### src/rtl/rv32_pkg.sv
// rv32_pkg: shared constants and fetch-state encoding for the rv32 front end
package rv32_pkg;
    localparam logic [31:0] NOP_INSTR  = 32'h0000_0013;
    localparam logic [31:0] WORD_BYTES = 32'd4;
    typedef enum logic {FETCH, DISCARD} fetch_state_t;
endpackage

### src/rtl/if_prefetch_buffer_if.sv
// if_prefetch_buffer_if: redirect, decode and instruction-memory signals of the fetch stage
interface if_prefetch_buffer_if;
    logic        branch_taken;
    logic [31:0] branch_target;
    logic        stall;
    logic [31:0] imem_addr;
    logic        imem_read;
    logic [31:0] imem_readdata;
    logic        imem_busywait;
    logic [31:0] instruction;
    logic [31:0] pc;
    logic        instr_valid;
    modport master (
        input  branch_taken, branch_target, stall, imem_readdata, imem_busywait,
        output imem_addr, imem_read, instruction, pc, instr_valid
    );
    modport slave (
        output branch_taken, branch_target, stall, imem_readdata, imem_busywait,
        input  imem_addr, imem_read, instruction, pc, instr_valid
    );
endinterface

### src/rtl/if_prefetch_buffer_sync_fifo.sv
// sync_fifo: power-of-two FIFO with flush and a registered head that holds its last value when empty
module sync_fifo #(
    parameter int DEPTH = 2,
    parameter int WIDTH = 64
) (
    input  logic                   clk,
    input  logic                   reset,
    input  logic                   push,
    input  logic                   pop,
    input  logic                   flush,
    input  logic [WIDTH-1:0]       din,
    output logic [WIDTH-1:0]       head,
    output logic [$clog2(DEPTH):0] count
);
    localparam int AW = $clog2(DEPTH);
    localparam logic [AW:0] FULL = (AW+1)'(DEPTH);
    logic [WIDTH-1:0] mem [DEPTH];
    logic [AW-1:0] rd_ptr, wr_ptr, rd_next;
    logic [AW:0] cnt_pop, cnt_next;
    logic do_push, do_pop;
    always_comb begin
        do_pop   = pop && !flush && count != '0;
        do_push  = push && !flush && (count != FULL || do_pop);
        cnt_pop  = count - (AW+1)'(do_pop);
        cnt_next = flush ? '0 : cnt_pop + (AW+1)'(do_push);
        rd_next  = rd_ptr + AW'(do_pop);
    end
    always_ff @(posedge clk)
        if (do_push) mem[wr_ptr] <= din;
    // head is loaded with the entry that will be at the front after this edge
    always_ff @(posedge clk) begin
        if (reset) begin
            rd_ptr <= '0;
            wr_ptr <= '0;
            count  <= '0;
            head   <= '0;
        end else begin
            rd_ptr <= flush ? '0 : rd_next;
            wr_ptr <= flush ? '0 : wr_ptr + AW'(do_push);
            count  <= cnt_next;
            if (cnt_next != '0) head <= cnt_pop == '0 ? din : mem[rd_next];
        end
    end
endmodule

### src/rtl/if_prefetch_buffer.sv
// if_prefetch_buffer: fetch PC owner, busywait memory requester and instruction prefetch FIFO
module if_prefetch_buffer
    import rv32_pkg::*;
#(
    parameter logic [31:0] RESET_PC = 32'h0000_0000,
    parameter int          DEPTH    = 2
) (
    input logic                 clk,
    input logic                 reset,
    if_prefetch_buffer_if.master bus
);
    localparam int AW = $clog2(DEPTH);
    localparam logic [AW:0] FULL = (AW+1)'(DEPTH);
    fetch_state_t state, state_next;
    logic [31:0] fetch_pc, fetch_pc_next, disc_addr, disc_addr_next;
    logic [AW:0] count;
    logic [63:0] head;
    logic done, outstanding, push, pop;
    assign bus.imem_read   = !reset && (state == DISCARD || count != FULL);
    assign bus.imem_addr   = state == DISCARD ? disc_addr : fetch_pc;
    assign bus.instr_valid = count != '0;
    assign bus.instruction = head[63:32];
    assign bus.pc          = head[31:0];
    // a redirect abandons the buffered words; an in-flight read is drained in DISCARD
    always_comb begin
        done           = bus.imem_read && !bus.imem_busywait;
        outstanding    = bus.imem_read && bus.imem_busywait;
        push           = state == FETCH && done;
        pop            = bus.instr_valid && !bus.stall && !bus.branch_taken;
        state_next     = bus.branch_taken ? (outstanding ? DISCARD : FETCH)
                       : (state == DISCARD && done) ? FETCH : state;
        fetch_pc_next  = bus.branch_taken ? bus.branch_target
                       : push ? fetch_pc + WORD_BYTES : fetch_pc;
        disc_addr_next = bus.branch_taken && outstanding ? bus.imem_addr : disc_addr;
    end
    always_ff @(posedge clk) begin
        if (reset) begin
            state     <= FETCH;
            fetch_pc  <= RESET_PC;
            disc_addr <= RESET_PC;
        end else begin
            state     <= state_next;
            fetch_pc  <= fetch_pc_next;
            disc_addr <= disc_addr_next;
        end
    end
    sync_fifo #(.DEPTH(DEPTH), .WIDTH(64)) u_fifo (
        .clk   (clk),
        .reset (reset),
        .push  (push),
        .pop   (pop),
        .flush (bus.branch_taken),
        .din   ({bus.imem_readdata, fetch_pc}),
        .head  (head),
        .count (count)
    );
endmodule

### src/flat_wrapper.sv
// flat-port wrapper written by rule: the top's interface ports become plain ports
module if_prefetch_buffer_flat import rv32_pkg::*;
#(
    parameter logic [31:0] RESET_PC = 32'h0000_0000,
    parameter int          DEPTH    = 2
)
  (clk, reset, bus_branch_taken, bus_branch_target, bus_stall, bus_imem_readdata, bus_imem_busywait, bus_imem_addr, bus_imem_read, bus_instruction, bus_pc, bus_instr_valid);
  if_prefetch_buffer_if bus_i ();
  input logic clk;
  input logic reset;
  input wire logic [$bits(bus_i.branch_taken)-1:0] bus_branch_taken;
  input wire logic [$bits(bus_i.branch_target)-1:0] bus_branch_target;
  input wire logic [$bits(bus_i.stall)-1:0] bus_stall;
  input wire logic [$bits(bus_i.imem_readdata)-1:0] bus_imem_readdata;
  input wire logic [$bits(bus_i.imem_busywait)-1:0] bus_imem_busywait;
  output wire logic [$bits(bus_i.imem_addr)-1:0] bus_imem_addr;
  output wire logic [$bits(bus_i.imem_read)-1:0] bus_imem_read;
  output wire logic [$bits(bus_i.instruction)-1:0] bus_instruction;
  output wire logic [$bits(bus_i.pc)-1:0] bus_pc;
  output wire logic [$bits(bus_i.instr_valid)-1:0] bus_instr_valid;
  assign bus_i.branch_taken = bus_branch_taken;
  assign bus_i.branch_target = bus_branch_target;
  assign bus_i.stall = bus_stall;
  assign bus_i.imem_readdata = bus_imem_readdata;
  assign bus_i.imem_busywait = bus_imem_busywait;
  assign bus_imem_addr = bus_i.imem_addr;
  assign bus_imem_read = bus_i.imem_read;
  assign bus_instruction = bus_i.instruction;
  assign bus_pc = bus_i.pc;
  assign bus_instr_valid = bus_i.instr_valid;
  if_prefetch_buffer #(.RESET_PC(RESET_PC), .DEPTH(DEPTH)) u_core (.clk(clk), .reset(reset), .bus(bus_i));
endmodule
### config.mk
export PLATFORM = ihp-sg13g2
export DESIGN_NAME = if_prefetch_buffer_flat
export DESIGN_NICKNAME = d
export VERILOG_FILES = /design/src/rtl/rv32_pkg.sv /design/src/rtl/if_prefetch_buffer_if.sv /design/src/rtl/if_prefetch_buffer_sync_fifo.sv /design/src/rtl/if_prefetch_buffer.sv /design/src/flat_wrapper.sv
export SDC_FILE = /design/constraint.sdc
export NUM_CORES = 1
export LEC_CHECK = 0
export BUFFER_PORTS_ARGS = -buffer_cell sg13g2_buf_4
export CORE_UTILIZATION = 50
export CTS_CLUSTER_DIAMETER = 60
export CTS_CLUSTER_SIZE = 7
export DETAILED_ROUTE_END_ITERATION = 8
export PLACE_DENSITY = 0.79
export SKIP_CTS_REPAIR_TIMING = 1
export SYNTH_ARGS = -nofsm -noshare
export SYNTH_HDL_FRONTEND = slang
export SYNTH_HIERARCHICAL = 1
export SYNTH_SLANG_ARGS = --single-unit
### constraint.sdc
create_clock -name clk -period 2.4 [get_ports clk]
set_clock_uncertainty 0.15 [all_clocks]
set_input_delay 0.12 -clock clk [delete_from_list [all_inputs] [get_ports clk]]
set_output_delay 0.12 -clock clk [all_outputs]
set_load 0.02 [all_outputs]
==> impl_metrics.csv, run 1 <==
group,metric,value,unit
sta,drv_fanout,0,
logic_synthesis,netlist_instances,1270,
critical_path,cpPeakStageDelay,400,ps
sta,rsz_0062_raised_after_global_routing,"false",
sta,finalSetupTns,0,ps
floorplanning,total_i_o_pin_count,167,
logic_synthesis,yosys-top-cells-area,"sg13g2_dfrbpq_1 52%, sg13g2_mux2_1 12%, sg13g2_nand4_1 8.9%",
floorplanning,initial_core_util,0.505,
power_and_ir_drop,total_leakage_power,1290,nW
critical_path,cp-start-kind,"register",
floorplanning,tap_cells,0,
critical_path,worstPathCellList,"nand4_1 > or4_1 > buf_1 > nor3_2 > nor3_1 > nor4_1 > dlygate4sd3_1",
critical_path,critical_path_arrival,2150,ps
hold_path,hp-class,"input pin to register",
floorplanning,fp.dieW,256,um
sta,setup_viol,0,
power_and_ir_drop,pwr_cell_area,363,nW/um^2
routing,detail_route.wl_per_cell,26.7,um
logic_synthesis,synth.top_cells.by_count,"261 x sg13g2_dfrbpq_1, 201 x sg13g2_nand4_1, 156 x sg13g2_mux2_1",
place,globalplace.congestion,0.534,
grt,number_of_antenna_violations_at_the_first_check_in_global_routing,0,
critical_path,required,2430,ps
logic_synthesis,post_synth_top_flop,"sg13g2_dfrbpq_1",
logic_synthesis,yosys.cell_count.top_type,"sg13g2_dfrbpq_1",
logic_synthesis,yosys_warnings,5,
grt,grt_start_max_net_pins,9,
logic_synthesis,synth.top_cell.area_share,0.523,
clock_network,cts_tree,"done",
logic_synthesis,post_synthesis_mean_instance_area,19.3,um^2
clock_network,cts_root_buf,"sg13g2_buf_8",
sta,fin_crit_sh,0.884,
place,dp_slack,380,ps
routing,detail_route.wirelength,50500,um
logic_synthesis,postSynthRegisterBits,261,
clock_network,cts_inserted_buffers,49,
sta,max_frequency,471,MHz
place,buffer_ports.inserted,166,
logic_synthesis,yosysSeqAreaShare,0.523,
routing,route.vias.total,11200,
routing,drt-initial-drc-count,879,
logic_synthesis,synth.largest_area_cell,"sg13g2_dfrbpq_1",
floorplanning,std_cell_rows,58,
final_layout,area_growth,30.0,%
grt,grt_first_pass_wirelength,77400,um
routing,drc_errors,0,
sta,final_hold_violation_count,0,
power_and_ir_drop,fin_total_pwr,11.5,mW
final_layout,finish.instance_area,31800,um^2
final_layout,drive_gt1_frac,0.144,
clock_network,clk-insertion-delay-late,310,ps
critical_path,crit_path_end_kind,"register",
flow_run,maxCapViolCount,0,
critical_path,worst-path-max-fanout,7,
sta,min_period,2120,ps
sta,timing.final.max_slew_violations,0,
clock_network,cts_sinks,261,
grt,globalRoute.totalOverflow,0,
critical_path,critical_path_buf_inv_count,2,
place,placed_area,28600,um^2
sta,worstMarginPinSlew,537,ps
final_layout,layout.nets,1955,
clock_network,cts.htree.levels,3,
floorplanning,fp.dieH,256,um
critical_path,critical-path-slowest-cell,"sg13g2_dlygate4sd3_1",
outcome,run_status,"finished clean",
sta,timing.final.ws_setup,278,ps
logic_synthesis,yosys.cell_types.count,35,
routing,via_per_inst,5.92,
place,dp_hpwl,38400,um
power_and_ir_drop,vdd_drop_max,14.6,mV
critical_path,critical_path_class,"register to register",
clock_network,cts_buffer_depth,3,
floorplanning,core_outline_area,48400,um^2
logic_synthesis,synth_area,24500,um^2
final_layout,diodes,0,
sta,slew_headroom,0.786,
grt,number_of_global_route_vias_before_repair,11300,
routing,detailedRoute.firstPassIterationCount,5,
floorplanning,die_area,65600,um^2
critical_path,cpLargestDelayFamily,"simple AND/OR/NAND/NOR gates",
grt,grt_usage,0.0986,
routing,antenna_left,0,
clock_network,clkTransAtPathRegs,20,ps
## cells in the final DEF (no fill, tap or decap), types with 20 or more instances in the layout
cell type,netlist,layout
sg13g2_buf_2,31,26
sg13g2_mux2_1,156,156
sg13g2_nand2b_1,67,67
sg13g2_nand4_1,201,201
sg13g2_buf_8,17,20
sg13g2_dfrbpq_1,261,261
sg13g2_nor2_1,81,81
sg13g2_nand3_1,81,81
sg13g2_nand2_1,35,35
sg13g2_o21ai_1,28,28
sg13g2_dlygate4sd3_1,0,68
sg13g2_nor3_1,50,50
sg13g2_buf_16,12,40
sg13g2_tiehi,2,261
sg13g2_buf_1,46,159
sg13g2_nor2b_1,68,68
sg13g2_a21oi_1,32,32
sg13g2_buf_4,23,172
## per-stage QoR
stage	instances	hold slack, ps	utilization
after global routing	1893	0.101	0.657
after CTS	1825	-178	0.634
after floorplan	1529	79.9	-
after global placement	1767	148	0.590
final	1893	4.63	0.657
after detailed placement	1767	154	0.590
## metal layers
layer,vias up,share of wire,track usage,routed length [um]
Metal2,5100,0.50,0.233,25300
Metal3,349,0.47,0.166,23500
Metal4,2,0.033,0.00112,1650
Metal1,5761,-,-,-
Metal5,-,0.00034,0,17
## path summary, 6_finish.rpt
check	from	end	slack (ps)	cells past startpoint
worst max-delay path	u_core/fetch_pc[6]$_SDFFE_PP0P_	u_core/fetch_pc[23]$_SDFFE_PP0P_	280	7
worst min register to register	u_core/disc_addr[7]$_SDFFE_PP0P_	u_core/disc_addr[7]$_SDFFE_PP0P_	160	2
worst min-delay path	bus_branch_taken	u_core/fetch_pc[15]$_SDFFE_PP0P_	5	3
worst max register to register	u_core/fetch_pc[6]$_SDFFE_PP0P_	u_core/fetch_pc[23]$_SDFFE_PP0P_	280	7
## flip-flops by register name (all words and copies together) (netlist names)
signal	flops
u_core/u_fifo/mem	128
u_core/u_fifo/head	64
u_core/disc_addr	32
u_core/fetch_pc	32
u_core/u_fifo/count	2
u_core/state	1
u_core/u_fifo/rd_ptr	1
u_core/u_fifo/wr_ptr	1
## worst register-to-register path, stage by stage, from the launching register on
cell and delay, ps:
sg13g2_dfrbpq_1 300, sg13g2_nand4_1 310, sg13g2_or4_1 360, sg13g2_buf_1 150, sg13g2_nor3_2 130, sg13g2_nor3_1 60
sg13g2_nor4_1 140, sg13g2_dlygate4sd3_1 400
## kinds of logic after synthesis
family                 Yosys count  synth area share
buffers and inverters          141            0.0801
AND/OR/NAND/NOR                623             0.243
other                            2          0.000593
flip-flops                     261             0.523
multiplexers                   156             0.116
XOR/XNOR                        23            0.0136
AO/OA/AOI/OAI                   64            0.0246
## power breakdown
part           internal, mW  switching (mW)
registers              6.38           0.172
clock network          2.73            1.34
logic                 0.482           0.417
## cell type report
| cell class | count | area (um^2) |
|---|---|---|
| fill | 2241 | 16600 |
| sequential | 261 | 12800 |
| multi-input combinational | 866 | 9700 |
| timing repair buffer | 435 | 5230 |
| clock buffer | 50 | 2050 |
| tie | 261 | 1890 |
| inverter | 12 | 65.3 |
| clock inverter | 8 | 58.1 |
Power figures use the tool's default switching activity.
==> inputs of run 2 (changes only) <==
ABC_CLOCK_PERIOD_IN_PS = 2400   (was not set)
CORE_UTILIZATION = 59   (was 50)
PLACE_DENSITY = 0.9   (was 0.79)
==> impl_metrics.csv, run 2 (synthesis results as in run 1) <==
group,metric,value,unit
outcome,run_status,"finished clean",
floorplanning,tap_cells,0,
hold_path,hp-class,"input pin to register",
sta,min_period,2140,ps
clock_network,cts_inserted_buffers,47,
power_and_ir_drop,total_leakage_power,858,nW
final_layout,area_growth,28.6,%
power_and_ir_drop,fin_total_pwr,11.5,mW
power_and_ir_drop,vdd_drop_max,5.24,mV
floorplanning,fp.dieH,239,um
place,globalplace.congestion,0.545,
routing,drc_errors,0,
clock_network,cts_sinks,261,
routing,drt-initial-drc-count,827,
hold_path,timing.hold.worst.start,"reset",
sta,worstMarginPinSlew,552,ps
clock_network,cts_tree,"done",
place,dp_slack,362,ps
sta,timing.final.ws_setup,258,ps
final_layout,fillers,1483,
place,buffer_ports.inserted,166,
routing,detail_route.wl_per_cell,27.8,um
final_layout,drive_gt1_frac,0.130,
critical_path,reg2regPathDepth,11,
clock_network,cts_root_buf,"sg13g2_buf_8",
routing,detailedRoute.firstPassIterationCount,5,
hold_path,worst_hold_path.endpoint,"u_core/fetch_pc[22]$_SDFFE_PP0P_",
critical_path,critical_path_class,"input pin to register",
grt,grt_first_pass_wirelength,78300,um
sta,timing.final.max_slew_violations,0,
critical_path,timing.rr.end,"u_core/u_fifo/head[11]$_SDFFE_PP0P_",
floorplanning,fp.dieW,239,um
final_layout,regMostFlops,"u_core/u_fifo/mem",
sta,fin_crit_sh,0.892,
place,dp_hpwl,38000,um
final_layout,diodes,0,
flow_run,maxCapViolCount,0,
final_layout,largest_reg_flops,128,
floorplanning,die_area,56900,um^2
sta,finalSetupTns,0,ps
final_layout,layout.nets,1942,
floorplanning,std_cell_rows,53,
critical_path,cp-start-kind,"input pin",
grt,grt_start_max_net_pins,9,
sta,setup_viol,0,
critical_path,required,2400,ps
floorplanning,core_outline_area,40700,um^2
final_layout,area.sequential,12800,um^2
clock_network,cts_buffer_depth,3,
grt,number_of_antenna_violations_at_the_first_check_in_global_routing,0,
final_layout,final_cell_mix,"261 x sg13g2_dfrbpq_1, 261 x sg13g2_tiehi, 201 x sg13g2_nand4_1, 175 x sg13g2_buf_1, 168 x sg13g2_buf_4",
routing,antenna_left,0,
sta,drv_fanout,0,
grt,globalRoute.totalOverflow,0,
clock_network,clkTransAtPathRegs,20,ps
grt,number_of_global_route_vias_before_repair,11300,
sta,final_hold_violation_count,0,
sta,slew_headroom,0.780,
routing,route.vias.total,11700,
grt,grt_usage,0.115,
final_layout,top_flop_regs,"u_core/u_fifo/mem x128, u_core/u_fifo/head x64",
routing,detail_route.wirelength,52100,um
critical_path,reg2reg_slack,340,ps
sta,max_frequency,467,MHz
critical_path,crit_path_end_kind,"register",
sta,rsz_0062_raised_after_global_routing,"false",
floorplanning,initial_core_util,0.601,
final_layout,multiInputGateArea,9700,um^2
hold_path,min_path_cells,4,
clock_network,cts.htree.levels,3,
critical_path,r2r_start,"u_core/state$_SDFFE_PP0P_",
sta,hold_ws,21.4,ps
clock_network,clk-insertion-delay-late,300,ps
power_and_ir_drop,pwr_cell_area,364,nW/um^2
floorplanning,total_i_o_pin_count,167,
routing,via_per_inst,6.21,
critical_path,worst-path-max-fanout,8,
critical_path,critical_path_arrival,2150,ps
[run 2: cell types whose count changed in the layout (fill, tap and decap cells not counted)]
cell,delta
sg13g2_inv_1,-3
sg13g2_buf_1,+16
sg13g2_dlygate4sd3_1,-2
sg13g2_buf_2,-14
sg13g2_buf_4,-4
sg13g2_inv_4,-2
sg13g2_buf_8,-8
[run 2: power breakdown]
| group | switching, mW | internal (mW) |
|---|---|---|
| clock network | 1.32 | 2.69 |
| registers | 0.173 | 6.38 |
| logic | 0.433 | 0.471 |
[run 2: cell type report]
class,count,area share
Clock buffer,49,0.0644
Clock inverter,3,0.000634
Inverter,12,0.00208
Multi-Input combinational cell,866,0.308
Sequential cell,261,0.406
Tie cell,261,0.0602
Timing Repair Buffer,424,0.158
[run 2: worst max path at each step]
stage,start,endpoint,slack [ps],cells after the start
6_report,bus_imem_busywait,u_core/u_fifo/head[11]$_SDFFE_PP0P_,260,13
2_1_floorplan,u_core/state$_SDFFE_PP0P_,u_core/u_fifo/mem[0][25]$_DFFE_PP_,690,12
3_3_place_gp,reset,u_core/u_fifo/head[52]$_SDFFE_PP0P_,450,12
4_1_cts,u_core/state$_SDFFE_PP0P_,u_core/u_fifo/head[11]$_SDFFE_PP0P_,380,11
5_1_grt,bus_imem_busywait,u_core/u_fifo/head[40]$_SDFFE_PP0P_,110,12
3_5_place_dp,reset,u_core/u_fifo/head[55]$_SDFFE_PP0P_,360,12
[run 2: worst max-delay path, cell delays in order]
cell and delay [ps]:
sg13g2_dlygate4sd3_1 370, sg13g2_buf_4 90, sg13g2_nor3_2 80, sg13g2_nand2_1 80
sg13g2_inv_1 100, sg13g2_buf_1 200, sg13g2_nor3_1 90, sg13g2_nor3_2 310
sg13g2_buf_1 190, sg13g2_buf_1 140, sg13g2_buf_1 130, sg13g2_nand2b_1 110
sg13g2_nand4_1 120
[run 2: stage by stage]
stage | cells | util | instance area (um^2)
global route | 1876 | 0.773 | 31500
finish | 1876 | 0.773 | 31500
floorplan | 1529 | - | 26300
CTS | 1810 | 0.747 | 30400
global placement | 1758 | 0.697 | 28300
detailed placement | 1758 | 0.697 | 28300
[run 2: layer usage]
metal	routed length, um	GRT usage	vias up	part of all wire
Metal5	40	0	-	0.00077
Metal4	2830	0.00222	8	0.054
Metal3	22300	0.180	492	0.43
Metal2	27000	0.289	5409	0.52
Metal1	-	-	5744	-
==> inputs of run 3 (changes only) <==
ABC_CLOCK_PERIOD_IN_PS = 2300   (was 2400)
GPL_TIMING_DRIVEN = 0   (was not set)
clock period = 2.3 ns   (was 2.4 ns; I/O delays follow)
==> impl_metrics.csv, run 3 (synthesis results as in run 1) <==
group,metric,value,unit
critical_path,path_common_cell,"sg13g2_buf_4",
final_layout,regMostFlops,"u_core/u_fifo/mem",
floorplanning,total_i_o_pin_count,167,
clock_network,cts_root_buf,"sg13g2_buf_8",
critical_path,critical_path_arrival,2290,ps
final_layout,final_cell_mix,"261 x sg13g2_tiehi, 260 x sg13g2_dfrbpq_1, 210 x sg13g2_buf_4, 201 x sg13g2_nand4_1, 156 x sg13g2_mux2_1",
sta,max_frequency,443,MHz
grt,grt_usage,0.132,
floorplanning,std_cell_rows,53,
critical_path,timing.rr.end,"u_core/u_fifo/head[48]$_SDFFE_PP0P_",
power_and_ir_drop,pwr_cell_area,367,nW/um^2
final_layout,largest_reg_flops,128,
critical_path,crit_path_end_kind,"register",
sta,fin_crit_sh,0.982,
place,placed_area,29600,um^2
floorplanning,fp.dieH,239,um
clock_network,cts.htree.levels,3,
critical_path,critPathCapture,"u_core/u_fifo/head[48]$_SDFFE_PP0P_",
final_layout,layout.nets,2003,
final_layout,diodes,0,
place,globalplace.congestion,0.538,
final_layout,commonest_non_fill_non_tap_cell_in_the_layout,"sg13g2_tiehi",
routing,drc_errors,0,
place,buffer_ports.inserted,165,
grt,globalRoute.totalOverflow,0,
power_and_ir_drop,total_leakage_power,808,nW
sta,final_hold_violation_count,0,
clock_network,cts_sinks,261,
routing,detail_route.wirelength,61200,um
critical_path,cp-startpoint,"u_core/u_fifo/count[0]$_SDFF_PP0_",
place,dp_hpwl,44000,um
hold_path,hp-class,"input pin to register",
floorplanning,tap_cells,0,
critical_path,worst-path-max-fanout,8,
routing,antenna_left,0,
grt,number_of_antenna_violations_at_the_first_check_in_global_routing,0,
routing,route.vias.total,12400,
critical_path,critical_path_class,"register to register",
clock_network,cts_inserted_buffers,47,
critical_path,reg2regPathDepth,16,
routing,detail_route.wl_per_cell,31.6,um
power_and_ir_drop,fin_total_pwr,12.1,mW
clock_network,clk-insertion-delay-late,310,ps
floorplanning,die_area,56900,um^2
floorplanning,initial_core_util,0.601,
sta,drv_fanout,0,
sta,hold_ws,78.9,ps
sta,timing.final.ws_setup,40.4,ps
sta,timing.final.max_slew_violations,0,
critical_path,cp-start-kind,"register",
place,dp_slack,-1110,ps
grt,grt_first_pass_wirelength,88100,um
critical_path,critical-path-slowest-cell,"sg13g2_nand4_1",
grt,grt_start_max_net_pins,9,
sta,worstMarginPinSlew,306,ps
final_layout,top_flop_regs,"u_core/u_fifo/mem x128, u_core/u_fifo/head x64",
sta,slew_headroom,0.878,
sta,min_period,2260,ps
clock_network,cts_buffer_depth,3,
clock_network,cts_tree,"done",
critical_path,required,2330,ps
floorplanning,core_outline_area,40700,um^2
grt,number_of_global_route_vias_before_repair,12000,
outcome,run_status,"finished clean",
sta,setup_viol,0,
power_and_ir_drop,vdd_drop_max,4.85,mV
routing,detailedRoute.firstPassIterationCount,5,
critical_path,r2r_start,"u_core/u_fifo/count[0]$_SDFF_PP0_",
final_layout,drive_gt1_frac,0.182,
final_layout,finish.instance_area,33100,um^2
clock_network,clkTransAtPathRegs,20,ps
routing,via_per_inst,6.41,
flow_run,maxCapViolCount,0,
critical_path,cpLargestDelayFamily,"buffers and inverters",
critical_path,critical_path_buf_inv_count,10,
routing,drt-initial-drc-count,1133,
critical_path,worstPathCellList,"nand2b_2 > buf_8 > nand2_1 > buf_4 > buf_4 > inv_2 > buf_2 > buf_4 > and3_2 > nor3_2 > buf_8 > buf_16 > buf_16 > buf_1 > nand4_1 > nand4_1",
floorplanning,fp.dieW,239,um
critical_path,cp.depth,16,
critical_path,reg2reg_slack,40,ps
final_layout,area_growth,35.2,%
critical_path,cpPeakStageDelay,230,ps
## run 3: routing by layer
metal | routed length, um | GRT usage
Metal5 | 2 | 0
Metal2 | 31400 | 0.342
Metal3 | 24700 | 0.193
Metal4 | 5020 | 0.0129
## run 3: tightest hold or removal path, delay by kind of cell
family | cells | cell delay [ps]
AND/OR/NAND/NOR | 1 | 50
buffers and inverters | 2 | 330
## run 3: power by group
group          switching (mW)  internal [mW]
Clock                    1.42           2.81
Combinational           0.505          0.572
Sequential              0.185           6.66
Total                    2.11           10.0
## run 3: worst min-delay path by stage
stage                         startpoint                               to  slack (ps)  cells past startpoint
floorplan           bus_branch_target[0]  u_core/fetch_pc[0]$_SDFFE_PP0P_          70                      2
finish                             reset  u_core/u_fifo/wr_ptr$_SDFF_PP0_          80                      3
global route            bus_branch_taken  u_core/fetch_pc[1]$_SDFFE_PP0P_          60                      5
detailed placement  bus_branch_target[7]  u_core/fetch_pc[7]$_SDFFE_PP0P_         150                      3
CTS                 bus_branch_target[7]  u_core/fetch_pc[7]$_SDFFE_PP0P_        -180                      3
global placement    bus_branch_target[7]  u_core/fetch_pc[7]$_SDFFE_PP0P_         140                      3
## run 3: layout make-up
| class | count | area (um^2) |
|---|---|---|
| fill | 1342 | 7600 |
| clock buffer | 49 | 2030 |
| sequential | 261 | 12800 |
| timing repair buffer | 357 | 4690 |
| multi-input combinational | 866 | 9710 |
| tie | 261 | 1890 |
| buffer | 128 | 1890 |
| clock inverter | 3 | 20.0 |
| inverter | 12 | 67.1 |
## run 3: stage by stage
stage / TNS (ps) / instances / util
2_1_floorplan: 0 / 1529 / -
3_3_place_gp: 0 / 1694 / 0.706
3_5_place_dp: -142640 / 1810 / 0.727
4_1_cts: -146790 / 1862 / 0.777
5_1_grt: -457 / 1937 / 0.813
6_report: 0 / 1937 / 0.813
